<file path="config.mk">
export PLATFORM = ihp-sg13g2
export DESIGN_NAME = thermo_conf_arbiter
export DESIGN_NICKNAME = d
export VERILOG_FILES = /design/src/rtl/thermo_conf_arbiter.sv
export SDC_FILE = /design/constraint.sdc
export NUM_CORES = 1
export LEC_CHECK = 0
export BUFFER_PORTS_ARGS = -buffer_cell sg13g2_buf_2
export CAP_MARGIN = 10
export CORE_UTILIZATION = 56
export CTS_CLUSTER_DIAMETER = 100
export CTS_CLUSTER_SIZE = 6
export DETAILED_ROUTE_END_ITERATION = 8
export PLACE_DENSITY = 0.84
export RECOVER_POWER = 100
export SYNTH_ARGS = -nofsm -noshare
export SYNTH_HDL_FRONTEND = slang
export SYNTH_SLANG_ARGS = --single-unit
export TNS_END_PERCENT = 5
</file>
<file path="constraint.sdc">
create_clock -name clk -period 2.8 [get_ports clk]
set_clock_uncertainty 0.2 [all_clocks]
set_input_delay 0.56 -clock clk [delete_from_list [all_inputs] [get_ports clk]]
set_output_delay 0.56 -clock clk [all_outputs]
set_load 0.01 [all_outputs]
</file>
<file path="src/rtl/thermo_conf_arbiter.sv">
// -----------------------------------------------------------------------------
// thermo_conf_arbiter
//
// Purpose:
//   Shares one configuration FSM (4-bit code entry through start/in, result on
//   hit/out) between NUM_ROOMS room panels. Requests are arbitrated
//   round-robin. The granted room's button line is forwarded to the FSM. The
//   4-bit result is captured into that room's setpoint register. A session
//   ends in one of three ways: a captured result (done), the requester
//   dropping req (abort), or a cycle limit (timeout). Each session is followed
//   by an idle gap with conf_start low, so the FSM always restarts clean.
//
// Handshake:
//   req is a level signal held for the whole session. grant and conf_start
//   rise one cycle after the arbiter sees req in IDLE. A result is accepted
//   only in a RUN cycle with conf_hit=1. conf_hit and conf_out are ignored in
//   every other cycle.
//
// Ports:
//   clk         in   rising-edge clock
//   rst         in   asynchronous reset, active-low
//   req         in   per-room request levels
//   btn         in   per-room button lines
//   conf_hit    in   config FSM result valid
//   conf_out    in   config FSM result code
//   conf_start  out  FSM start (registered)
//   conf_in     out  FSM in, which is btn of the granted room while in RUN
//                    (combinational)
//   grant       out  one-hot grant, zero when no session
//   busy        out  high in RUN and RELEASE
//   done        out  one-cycle pulse: setpoint captured
//   abort       out  one-cycle pulse: requester dropped req
//   timeout     out  one-cycle pulse: session cycle limit reached
//   done_room   out  room of the session that just ended
//   setpoints   out  room k setpoint in bits [4k+3:4k]
//   dbg_state   out  current FSM state (0 IDLE, 1 RUN, 2 RELEASE)
// -----------------------------------------------------------------------------
module thermo_conf_arbiter #(
    parameter int         NUM_ROOMS   = 4,
    parameter int         TIMEOUT_CYC = 64,
    parameter int         GAP_CYC     = 2,
    parameter logic [3:0] DEFAULT_SP  = 4'd8
) (
    input  logic                           clk,
    input  logic                           rst,
    input  logic [NUM_ROOMS-1:0]           req,
    input  logic [NUM_ROOMS-1:0]           btn,
    input  logic                           conf_hit,
    input  logic [3:0]                     conf_out,
    output logic                           conf_start,
    output logic                           conf_in,
    output logic [NUM_ROOMS-1:0]           grant,
    output logic                           busy,
    output logic                           done,
    output logic                           abort,
    output logic                           timeout,
    output logic [$clog2(NUM_ROOMS)-1:0]   done_room,
    output logic [4*NUM_ROOMS-1:0]         setpoints,
    output logic [1:0]                     dbg_state
);

    localparam int IW = $clog2(NUM_ROOMS);
    localparam int CW = $clog2(TIMEOUT_CYC);
    localparam int GW = (GAP_CYC > 1) ? $clog2(GAP_CYC) : 1;

    typedef enum logic [1:0] {
        ST_IDLE    = 2'd0,
        ST_RUN     = 2'd1,
        ST_RELEASE = 2'd2
    } state_t;

    state_t                 r_state,      w_state_nxt;
    logic [IW-1:0]          r_ptr,        w_ptr_nxt;
    logic [IW-1:0]          r_idx,        w_idx_nxt;
    logic [CW-1:0]          r_cnt,        w_cnt_nxt;
    logic [GW-1:0]          r_gap,        w_gap_nxt;
    logic [NUM_ROOMS-1:0]   r_grant,      w_grant_nxt;
    logic                   r_conf_start, w_start_nxt;
    logic                   r_busy,       w_busy_nxt;
    logic                   r_done,       w_done_nxt;
    logic                   r_abort,      w_abort_nxt;
    logic                   r_timeout,    w_timeout_nxt;
    logic [IW-1:0]          r_done_room,  w_done_room_nxt;
    logic [4*NUM_ROOMS-1:0] r_setpoints,  w_sp_nxt;

    logic                   w_found;
    logic [IW-1:0]          w_winner;
    logic [IW-1:0]          w_cand;
    logic                   w_end;

    // Round-robin search: start at the room after the last one served
    // and wrap, so the room served last has the lowest priority.
    always_comb begin
        w_found  = 1'b0;
        w_winner = '0;
        w_cand   = '0;
        for (int k = 1; k <= NUM_ROOMS; k++) begin
            w_cand = IW'((int'(r_ptr) + k) % NUM_ROOMS);
            if (!w_found && req[w_cand]) begin
                w_found  = 1'b1;
                w_winner = w_cand;
            end
        end
    end

    always_comb begin
        w_state_nxt     = r_state;
        w_ptr_nxt       = r_ptr;
        w_idx_nxt       = r_idx;
        w_cnt_nxt       = r_cnt;
        w_gap_nxt       = r_gap;
        w_grant_nxt     = r_grant;
        w_start_nxt     = r_conf_start;
        w_busy_nxt      = r_busy;
        w_done_nxt      = 1'b0;
        w_abort_nxt     = 1'b0;
        w_timeout_nxt   = 1'b0;
        w_done_room_nxt = r_done_room;
        w_sp_nxt        = r_setpoints;
        w_end           = 1'b0;

        case (r_state)
            ST_IDLE: begin
                if (w_found) begin
                    w_state_nxt = ST_RUN;
                    w_idx_nxt   = w_winner;
                    w_grant_nxt = NUM_ROOMS'(1) << w_winner;
                    w_start_nxt = 1'b1;
                    w_busy_nxt  = 1'b1;
                    w_cnt_nxt   = '0;
                end
            end

            ST_RUN: begin
                // A result outranks a dropped request and a timeout in the same cycle.
                if (conf_hit) begin
                    w_sp_nxt[{r_idx, 2'b00} +: 4] = conf_out;
                    w_done_nxt = 1'b1;
                    w_end      = 1'b1;
                end else if (!req[r_idx]) begin
                    w_abort_nxt = 1'b1;
                    w_end       = 1'b1;
                end else if (r_cnt == CW'(TIMEOUT_CYC - 1)) begin
                    w_timeout_nxt = 1'b1;
                    w_end         = 1'b1;
                end else begin
                    w_cnt_nxt = r_cnt + 1'b1;
                end

                if (w_end) begin
                    w_state_nxt     = ST_RELEASE;
                    w_grant_nxt     = '0;
                    w_start_nxt     = 1'b0;
                    w_done_room_nxt = r_idx;
                    w_ptr_nxt       = r_idx;
                    w_gap_nxt       = '0;
                end
            end

            ST_RELEASE: begin
                if (r_gap == GW'(GAP_CYC - 1)) begin
                    w_state_nxt = ST_IDLE;
                    w_busy_nxt  = 1'b0;
                end else begin
                    w_gap_nxt = r_gap + 1'b1;
                end
            end

            default: begin
                w_state_nxt = ST_IDLE;
                w_grant_nxt = '0;
                w_start_nxt = 1'b0;
                w_busy_nxt  = 1'b0;
            end
        endcase
    end

    always_ff @(posedge clk or negedge rst) begin
        if (!rst) begin
            r_state      <= ST_IDLE;
            r_ptr        <= IW'(NUM_ROOMS - 1);
            r_idx        <= '0;
            r_cnt        <= '0;
            r_gap        <= '0;
            r_grant      <= '0;
            r_conf_start <= 1'b0;
            r_busy       <= 1'b0;
            r_done       <= 1'b0;
            r_abort      <= 1'b0;
            r_timeout    <= 1'b0;
            r_done_room  <= '0;
            r_setpoints  <= {NUM_ROOMS{DEFAULT_SP}};
        end else begin
            r_state      <= w_state_nxt;
            r_ptr        <= w_ptr_nxt;
            r_idx        <= w_idx_nxt;
            r_cnt        <= w_cnt_nxt;
            r_gap        <= w_gap_nxt;
            r_grant      <= w_grant_nxt;
            r_conf_start <= w_start_nxt;
            r_busy       <= w_busy_nxt;
            r_done       <= w_done_nxt;
            r_abort      <= w_abort_nxt;
            r_timeout    <= w_timeout_nxt;
            r_done_room  <= w_done_room_nxt;
            r_setpoints  <= w_sp_nxt;
        end
    end

    // Only the button pass-through is combinational. The FSM sees
    // the panel's button with no added delay.
    assign conf_in    = (r_state == ST_RUN) ? btn[r_idx] : 1'b0;
    assign conf_start = r_conf_start;
    assign grant      = r_grant;
    assign busy       = r_busy;
    assign done       = r_done;
    assign abort      = r_abort;
    assign timeout    = r_timeout;
    assign done_room  = r_done_room;
    assign setpoints  = r_setpoints;
    assign dbg_state  = r_state;

endmodule

</file>
==> results.md, run 1 <==
* Global-route wire length before repair at 9.18 mm
* Path type of the worst min-delay path: reg2reg
* Slew Limit Fails at 0
* DRT Wirelength at 5.96 mm
* I/O pin cnt at 45
* Post-synth net total at 189
* Post-synth top area cell: sg13g2_dfrbpq_1
* Startpoint-to-endpoint class of the critical path: in2out
* Most frequent cells after synthesis: 40 x sg13g2_dfrbpq_1, 17 x sg13g2_o21ai_1, 16 x sg13g2_inv_1
* Worst Tran Pin Value at 0.473 ns
* Result of the run: finished, final reports clean
* Timing-limited maximum frequency at 574 MHz
* Buffers on Ports at 44
* Cells after synthesis at 174
* Die X-Extent at 112 µm
* Unrepaired setup endpoints after global routing: false
* Initial Util at 57.3%
* Sequential area share after synthesis at 58.9%
* DPL Wire Length at 4.67 mm
* DRT iter0 DRCs at 96
* Overall fraction of global-route tracks in use at 6.89%
* Vias per Instance at 6.02
* P_leak at 0.139 µW
* Final hold violation count at 0
* Final setup violation count at 0
* Min Hold Slack at 0.0984 ns
* Grt ovf at 0
* Worst path arrival time at 0.98 ns
* Sinks on the clock net at 40
* Clock root buffer master: sg13g2_buf_4
* Total number of vias at 1402
* Final estimated routing congestion in global placement at 0.493
* Row Count at 20
* Layout Cells excl Fill at 233
* Power per unit of standard cell area at 521 mW/mm²
* Number of buffers inserted by post-CTS setup repair at 0
* Length of the first detailed-routing pass in iterations at 4
* Length in cells of the worst reg-to-reg path at 4
* Initial antenna violation count at 0
* Post-synthesis cell type count at 23
* Post-Syn Area per Cell at 19.1 µm²
* Die Footprint at 0.0126 mm²
* Clock Path Buffers at 2
* Worst-case vdd ir drop at 2.36 mV
* Total clock buffers created by CTS at 9
* Synth top area cells: sg13g2_dfrbpq_1 59%, sg13g2_mux2_1 7.6%, sg13g2_o21ai_1 4.6%, sg13g2_a21oi_1 3.3%, sg13g2_inv_1 2.6%
* Category of the worst setup path capture point: output pin
* N_taps at 0
* Area delta synth->final at 14.7%
* Quantity of hold-fixing buffers added after cts at 0
* Yosys reg bits at 40
* Design Power at 1990 µW
* Setup total negative slack at 0 ns
* Number of instances on the worst hold path at 2
* Fraction of the cycle the final worst path needs at 62.2%
* Number of synthesis warnings at 1
* Number of gates given a new drive strength after cts at 0
* Most used DFF post-synth: sg13g2_dfrbpq_1
* Layout cell share with drive strength beyond 1 at 9.01%
* Required time of the worst setup path at 2.04 ns
* Share of the synthesized area in the top cell type at 58.9%
* Maximum fanout encountered on the critical timing path at 1
* Clock transition at the register clock pins on the worst setup and hold paths after CTS at 0.04 ns
* Cell total after placement at 224
* TritonCTS clock tree: built
* Source-to-sink clock delay at the later pin of the worst-skew pair at 0.22 ns
* Netlist area before placement at 0.00333 mm²
* Die Ht at 112 µm
* Max-cap violations at 0
* Worst rel slew slack at 81.2%
* Most common cell in the netlist: sg13g2_dfrbpq_1
* Vias in the first global route at 1416
* H-tree depth reported by CTS at 3
* Remaining design rule violation count at 0
* Number of max-fanout violations in the final report at 0
* Final nets at 250
* Final min period at 1.74 ns
* Largest net degree at the start of global routing at 9
* Average wire length per cell after detail routing at 25.6 µm
* Count of antenna diodes in the layout at 0
* Critical path startpoint category: input port
* Number of fill cells in the layout at 310
* Core area at 0.00581 mm²
* Count of nets left with antenna violations after detail routing at 0
==> critical path: stages <==
cell and delay (ns):
sg13g2_buf_2 0.06, sg13g2_mux4_1 0.19, sg13g2_and2_1 0.09, sg13g2_buf_1 0.09
==> metal layers <==
layer	share of wire, %	up-vias	global-route usage (%)	wire [µm]
Metal4	1.4	0	0	81
Metal5	0	-	0	0
Metal1	-	751	-	-
Metal2	57	626	18.7	3420
Metal3	41	25	10.0	2460
==> power by group <==
group	total (µW)	internal, µW	switching [µW]
Clock	240	118	122
Sequential	1190	1090	96.7
Combinational	562	258	303
Total	1990	1470	522
==> final cells by class <==
class | instances | area, µm² | area share [%]
multi-input cells | 114 | 1220 | 32.1
inverters | 16 | 87.1 | 2.28
repair buffers | 54 | 414 | 10.8
clock buffers | 9 | 131 | 3.42
flip-flops and latches | 40 | 1960 | 51.4
==> cells by family after synthesis <==
family                 Yosys count  share of synthesized area (%)
multiplexers                    16                           9.93
flip-flops                      40                           58.9
AO/OA/AOI/OAI                   38                           11.1
AND/OR/NAND/NOR                 60                           16.1
buffers and inverters           20                           3.98
==> metrics by stage <==
step	setup slack [ns]	cell area (µm²)	utilization (%)
after global placement	0.975	3750	64.6
final	1.06	3820	65.7
after CTS	1.06	3880	66.9
after detailed placement	0.921	3750	64.6
after floorplan	1.19	3330	-
after global routing	0.982	3820	65.7
==> layout by cell type, fill, tap and decap left out <==
cell type | Yosys | layout
sg13g2_o21ai_1 | 17 | 17
sg13g2_nand2_1 | 9 | 9
sg13g2_or3_1 | 1 | 1
sg13g2_mux4_1 | 2 | 2
sg13g2_inv_1 | 16 | 16
sg13g2_dfrbpq_1 | 40 | 40
sg13g2_or2_1 | 5 | 5
sg13g2_a21oi_1 | 12 | 12
sg13g2_nand3b_1 | 1 | 1
sg13g2_buf_1 | 3 | 42
sg13g2_nor2_1 | 9 | 9
sg13g2_buf_4 | 0 | 9
sg13g2_nor4_1 | 4 | 4
sg13g2_nor3_1 | 8 | 8
sg13g2_nand2b_1 | 9 | 10
sg13g2_a22oi_1 | 5 | 5
sg13g2_mux2_1 | 14 | 14
sg13g2_a21o_1 | 4 | 4
sg13g2_buf_2 | 0 | 12
sg13g2_nor2b_1 | 6 | 7
sg13g2_and2_1 | 2 | 2
sg13g2_nand3_1 | 4 | 4
==> flip-flops by register name (all words and copies together) (netlist names) <==
signal,count
setpoints,16
r_cnt,6
grant,4
dbg_state,2
done_room,2
r_idx,2
r_ptr,2
abort,1
busy,1
conf_start,1
done,1
r_gap,1
timeout,1
==> path summary, 6_finish.rpt <==
path | startpoint | endpoint | slack [ns]
setup reg to reg | dbg_state[0]$_DFFE_PN0P_ | setpoints[4]$_DFFE_PN0P_ | 1.15
setup / recovery | btn[3] | conf_in | 1.06
min in group asynchronous | rst | done_room[1]$_DFFE_PN0P_ | 0.41
hold / removal | done_room[0]$_DFFE_PN0P_ | done_room[0]$_DFFE_PN0P_ | 0.1
max in group asynchronous | rst | r_cnt[1]$_DFFE_PN0P_ | 1.47
hold reg to reg | done_room[0]$_DFFE_PN0P_ | done_room[0]$_DFFE_PN0P_ | 0.1
Power figures use the tool's default switching activity.
==> inputs of run 2 (changes only) <==
--- a/config.mk
+++ b/config.mk
@@ -7,11 +7,11 @@
 export LEC_CHECK = 0
 export BUFFER_PORTS_ARGS = -buffer_cell sg13g2_buf_2
 export CAP_MARGIN = 10
-export CORE_UTILIZATION = 56
+export CORE_UTILIZATION = 54
 export CTS_CLUSTER_DIAMETER = 100
 export CTS_CLUSTER_SIZE = 6
 export DETAILED_ROUTE_END_ITERATION = 8
-export PLACE_DENSITY = 0.84
+export PLACE_DENSITY = 0.81
 export RECOVER_POWER = 100
 export SYNTH_ARGS = -nofsm -noshare
 export SYNTH_HDL_FRONTEND = slang
==> constraint.sdc (replaced) <==
create_clock -name clk -period 1.7 [get_ports clk]
set_clock_uncertainty 0.2 [all_clocks]
set_input_delay 0.34 -clock clk [delete_from_list [all_inputs] [get_ports clk]]
set_output_delay 0.34 -clock clk [all_outputs]
set_load 0.01 [all_outputs]
==> run 2 against run 1 <==
Net effect: critical path type is now reg2reg; first-iteration DRC count grew 77%; flip-flop and latch count is the same; sequential power grew 64%; clock power grew 62%; critical endpoint is now r_cnt[2]$_DFFE_PN0P_; largest power group unchanged; non-clock buffer count grew 5; highest routed layer unchanged.
==> results.md, run 2 (synthesized netlist as in run 1, its figures left out) <==
* Result of the run: finished, final reports clean
* Worst path arrival time at 1.42 ns
* Fraction of power spent switching nets at 26.1%
* Critical path startpoint category: flip-flop
* Overall fraction of global-route tracks in use at 6.87%
* DRT iter0 DRCs at 170
* Fraction of the cycle the final worst path needs at 89.0%
* Clock root buffer master: sg13g2_buf_4
* Utilization after layout at 65.6%
* Leading cell type in the layout, fill and taps excluded: sg13g2_buf_1
* Setup total negative slack at 0 ns
* Largest stage delay on the critical path at 0.29 ns
* Layout cell share with drive strength beyond 1 at 9.66%
* Commonest cells after routing, fill and taps aside: 46 x sg13g2_buf_1, 40 x sg13g2_dfrbpq_1, 17 x sg13g2_o21ai_1
* Area delta synth->final at 16.0%
* Count of antenna diodes in the layout at 0
* Seq pwr share at 59.6%
* Cells along the critical path: mux4_1, o21ai_1, o21ai_1, a21oi_1, or2_1
* Wire length on Metal2 at 3.19 mm
* Clock transition at the register clock pins on the worst setup and hold paths after CTS at 0.04 ns
* Remaining design rule violation count at 0
* Source-to-sink clock delay at the later pin of the worst-skew pair at 0.22 ns
* Path type of the worst min-delay path: in2reg
* Clock Path Buffers at 2
* Length of the first detailed-routing pass in iterations at 6
* Max-cap violations at 0
* Startpoint-to-endpoint class of the critical path: reg2reg
* Worst Tran Pin Value at 0.282 ns
* Placement Setup Slack at 0.0639 ns
* Cell repeated most along the worst path: sg13g2_o21ai_1
* Library cell contributing the largest single delay on the critical path: sg13g2_o21ai_1
* Internal portion of total power at 2430 µW
* Sinks on the clock net at 40
* Global-route wire length before repair at 9.52 mm
* Clock network fraction of design power at 11.8%
* Final estimated routing congestion in global placement at 0.498
* Die X-Extent at 113 µm
* Final nets at 255
* Vias per Instance at 6.17
* P_leak at 0.145 µW
* Timing-limited maximum frequency at 661 MHz
* I/O pin cnt at 45
* Largest net degree at the start of global routing at 9
* Initial antenna violation count at 0
* DRT Wirelength at 6.06 mm
* Setup slack of the critical path after layout at 0.187 ns
* Average wire length per cell after detail routing at 25.5 µm
* Psw at 856 µW
* N_taps at 0
* Metal4 wirelength from detailed routing at 225 µm
* Die Ht at 113 µm
* Design Power at 3280 µW
* Maximum fanout encountered on the critical timing path at 6
* H-tree depth reported by CTS at 3
* Unrepaired setup endpoints after global routing: false
* Number of flip-flops under the largest register name at 16
* Worst-case vdd ir drop at 5.50 mV
* DPL Wire Length at 4.75 mm
* Initial Util at 56.6%
* Required time of the worst setup path at 1.61 ns
* Category of the worst setup path capture point: flip-flop
* Quantity of hold-fixing buffers added after cts at 0
* Total clock buffers created by CTS at 9
* Number of max-fanout violations in the final report at 0
* Total number of vias at 1468
* Slew Limit Fails at 0
* Combinational cell fraction of total power at 28.6%
* Worst rel slew slack at 88.7%
* Buffers on Ports at 44
* TritonCTS clock tree: built
* Count of nets left with antenna violations after detail routing at 0
* Core area at 0.00588 mm²
* Final setup violation count at 0
* Final min period at 1.51 ns
* Number of gates given a new drive strength after cts at 0
* Metal3 wirelength from detailed routing at 2.65 mm
* Die Footprint at 0.0129 mm²
* Final hold violation count at 0
* Vias in the first global route at 1467
* Grt ovf at 0
* Number of buffers inserted by post-CTS setup repair at 0
* Row Count at 20
* Power per unit of standard cell area at 851 mW/mm²
run 2: path summary, 6_finish.rpt:
check / from / to / slack, ns / cells past startpoint
setup / recovery: r_idx[0]$_DFFE_PN0P_ / r_cnt[2]$_DFFE_PN0P_ / 0.19 / 5
setup reg to reg: r_idx[0]$_DFFE_PN0P_ / r_cnt[2]$_DFFE_PN0P_ / 0.19 / 5
hold reg to reg: done_room[1]$_DFFE_PN0P_ / done_room[1]$_DFFE_PN0P_ / 0.08 / 2
hold / removal: conf_out[3] / setpoints[7]$_DFFE_PN1P_ / 0.08 / 2
max in group asynchronous: rst / r_cnt[1]$_DFFE_PN0P_ / 0.76 / 2
min in group asynchronous: rst / setpoints[7]$_DFFE_PN1P_ / 0.25 / 1
run 2: power groups by stage:
stage	Clock (µW)	Sequential (µW)	Combinational (µW)
2_1_floorplan	0	2000	572
3_3_place_gp	0	1960	987
3_5_place_dp	0	1970	1010
4_1_cts	396	1960	1020
5_1_grt	432	1990	1050
6_report	388	1950	940
run 2: worst max-delay path: cells and delay by family (launching register included):
family | cells | cell delay, ns
multiplexers | 1 | 0.24
flip-flops | 1 | 0.27
AND/OR/NAND/NOR | 1 | 0.12
AO/OA/AOI/OAI | 3 | 0.57
run 2: layer usage:
metal	up-vias	part of all wire, %	global-route usage, %
Metal1	762	-	-
Metal5	-	0	0
Metal3	49	44	10.3
Metal4	0	3.7	0
Metal2	657	53	18.1
run 2: area by class of cell:
type	instances	area, µm²
Clock buffer	9	131
Fill cell	302	2020
Inverter	16	87.1
Multi-Input combinational cell	114	1230
Sequential cell	40	1960
Timing Repair Buffer	59	452
run 2: metrics by stage:
stage	hold slack, ns	instance area (µm²)	cells
4_1_cts	0.0745	3920	238
6_report	0.0792	3860	238
3_3_place_gp	0.0748	3790	229
2_1_floorplan	0.0668	3330	174
3_5_place_dp	0.0790	3790	229
5_1_grt	0.0606	3860	238
==> inputs of run 3 (changes only) <==
--- a/config.mk
+++ b/config.mk
@@ -7,11 +7,11 @@
 export LEC_CHECK = 0
 export BUFFER_PORTS_ARGS = -buffer_cell sg13g2_buf_2
 export CAP_MARGIN = 10
-export CORE_UTILIZATION = 54
+export CORE_UTILIZATION = 45
 export CTS_CLUSTER_DIAMETER = 100
 export CTS_CLUSTER_SIZE = 6
 export DETAILED_ROUTE_END_ITERATION = 8
-export PLACE_DENSITY = 0.81
+export PLACE_DENSITY = 0.7
 export RECOVER_POWER = 100
 export SYNTH_ARGS = -nofsm -noshare
 export SYNTH_HDL_FRONTEND = slang
==> run 3 against run 2 <==
Net effect: global-route usage shrank 0.95 points; worst setup slack worse by 0.021 ns; via count is 4.6% lower; power is 0.54% lower; clock-buffer cell count is the same; first-iteration DRC count decreased by 62%; sequential share of layout area down 0.19 points.
==> results.md, run 3 (synthesized netlist as in run 1, its figures left out) <==
* N_taps at 0
* Die Footprint at 0.0146 mm²
* DPL Wire Length at 4.58 mm
* Initial Util at 46.8%
* Layout cell share with drive strength beyond 1 at 9.17%
* Path type of the worst min-delay path: in2reg
* Worst Tran Pin Value at 0.305 ns
* Number of flip-flops under the largest register name at 16
* Worst path arrival time at 1.44 ns
* Library cell contributing the largest single delay on the critical path: sg13g2_o21ai_1
* Commonest cells after routing, fill and taps aside: 49 x sg13g2_buf_1, 40 x sg13g2_dfrbpq_1, 17 x sg13g2_o21ai_1
* Post-route cell area at 0.00387 mm²
* Remaining design rule violation count at 0
* Fraction of the cycle the final worst path needs at 90.2%
* Vias in the first global route at 1459
* Final estimated routing congestion in global placement at 0.489
* Leading cell type in the layout, fill and taps excluded: sg13g2_buf_1
* Die Ht at 121 µm
* Required time of the worst setup path at 1.61 ns
* Slew Limit Fails at 0
* Worst-case vdd ir drop at 5.47 mV
* Clock root buffer master: sg13g2_buf_4
* Sinks on the clock net at 40
* Clock Path Buffers at 2
* Count of antenna diodes in the layout at 0
* H-tree depth reported by CTS at 3
* I/O pin cnt at 45
* Cell repeated most along the worst path: sg13g2_o21ai_1
* Die X-Extent at 121 µm
* Result of the run: finished, final reports clean
* Utilization after layout at 54.5%
* Average wire length per cell after detail routing at 24.4 µm
* Number of buffers and inverters on the critical path at 0
* Final min period at 1.53 ns
* Largest net degree at the start of global routing at 9
* Grt ovf at 0
* DRT Wirelength at 5.87 mm
* Startpoint-to-endpoint class of the critical path: reg2reg
* Final setup violation count at 0
* Number of gates given a new drive strength after cts at 0
* Vias per Instance at 5.83
* Length of the first detailed-routing pass in iterations at 4
* Total clock buffers created by CTS at 9
* Core area at 0.00711 mm²
* Overall fraction of global-route tracks in use at 5.92%
* Row Count at 22
* Post-place instance area at 0.00381 mm²
* Max-cap violations at 0
* Number of max-fanout violations in the final report at 0
* Buffers on Ports at 44
* Clock transition at the register clock pins on the worst setup and hold paths after CTS at 0.04 ns
* Power per unit of standard cell area at 843 mW/mm²
* Worst rel slew slack at 87.8%
* TritonCTS clock tree: built
* Unrepaired setup endpoints after global routing: false
* Largest stage delay on the critical path at 0.30 ns
* Area delta synth->final at 16.4%
* Source-to-sink clock delay at the later pin of the worst-skew pair at 0.22 ns
* Total number of vias at 1400
* P_leak at 0.216 µW
* Category of the worst setup path capture point: flip-flop
* Count of nets left with antenna violations after detail routing at 0
* Setup total negative slack at 0 ns
* Initial antenna violation count at 0
* Final hold violation count at 0
* Cells along the critical path: mux4_1, o21ai_1, o21ai_1, a21oi_1, a21o_1
* DRT iter0 DRCs at 64
* Cell family with the largest share of critical-path delay: compound AO/OA/AOI/OAI gates
* Maximum fanout encountered on the critical timing path at 6
* Number of buffers inserted by post-CTS setup repair at 0
* Quantity of hold-fixing buffers added after cts at 0
* Final nets at 257
* Critical path startpoint category: flip-flop
* Global-route wire length before repair at 9.26 mm
* Timing-limited maximum frequency at 652 MHz
* Design Power at 3260 µW
-- run 3: final cells by class --
class | instances | area [µm²]
fillers | 417 | 3230
inverters | 16 | 87.1
repair buffers | 61 | 464
flip-flops and latches | 40 | 1960
multi-input cells | 114 | 1230
clock buffers | 9 | 131
-- run 3: worst paths after layout --
check	to	slack, ns	startpoint	depth (start not counted)
min reg2reg	done_room[1]$_DFFE_PN0P_	0.09	done_room[1]$_DFFE_PN0P_	2
max	r_cnt[4]$_DFFE_PN0P_	0.17	r_idx[0]$_DFFE_PN0P_	5
min in group asynchronous	r_idx[1]$_DFFE_PN0P_	0.22	rst	1
max reg2reg	r_cnt[4]$_DFFE_PN0P_	0.17	r_idx[0]$_DFFE_PN0P_	5
max in group asynchronous	r_cnt[1]$_DFFE_PN0P_	0.57	rst	3
min	setpoints[7]$_DFFE_PN1P_	0.07	conf_out[3]	2
-- run 3: layer usage --
metal	wire length [µm]	GRT usage, %	vias up
Metal1	-	-	769
Metal2	3230	14.9	616
Metal5	0	0	-
Metal3	2540	9.39	15
Metal4	94	0	0
-- run 3: per-stage QoR --
step	hold slack, ns	std cells	setup WS, ns
3_3_place_gp	0.0782	231	0.0898
3_5_place_dp	0.0796	231	0.0403
4_1_cts	0.0617	240	0.173
2_1_floorplan	0.0668	174	0.312
5_1_grt	0.0609	240	0.0673
6_report	0.0695	240	0.166
-- run 3: power breakdown --
part,internal [µW],switching [µW],total [µW]
logic,430,488,918
clock network,194,198,392
registers,1800,157,1950
total,2420,844,3260
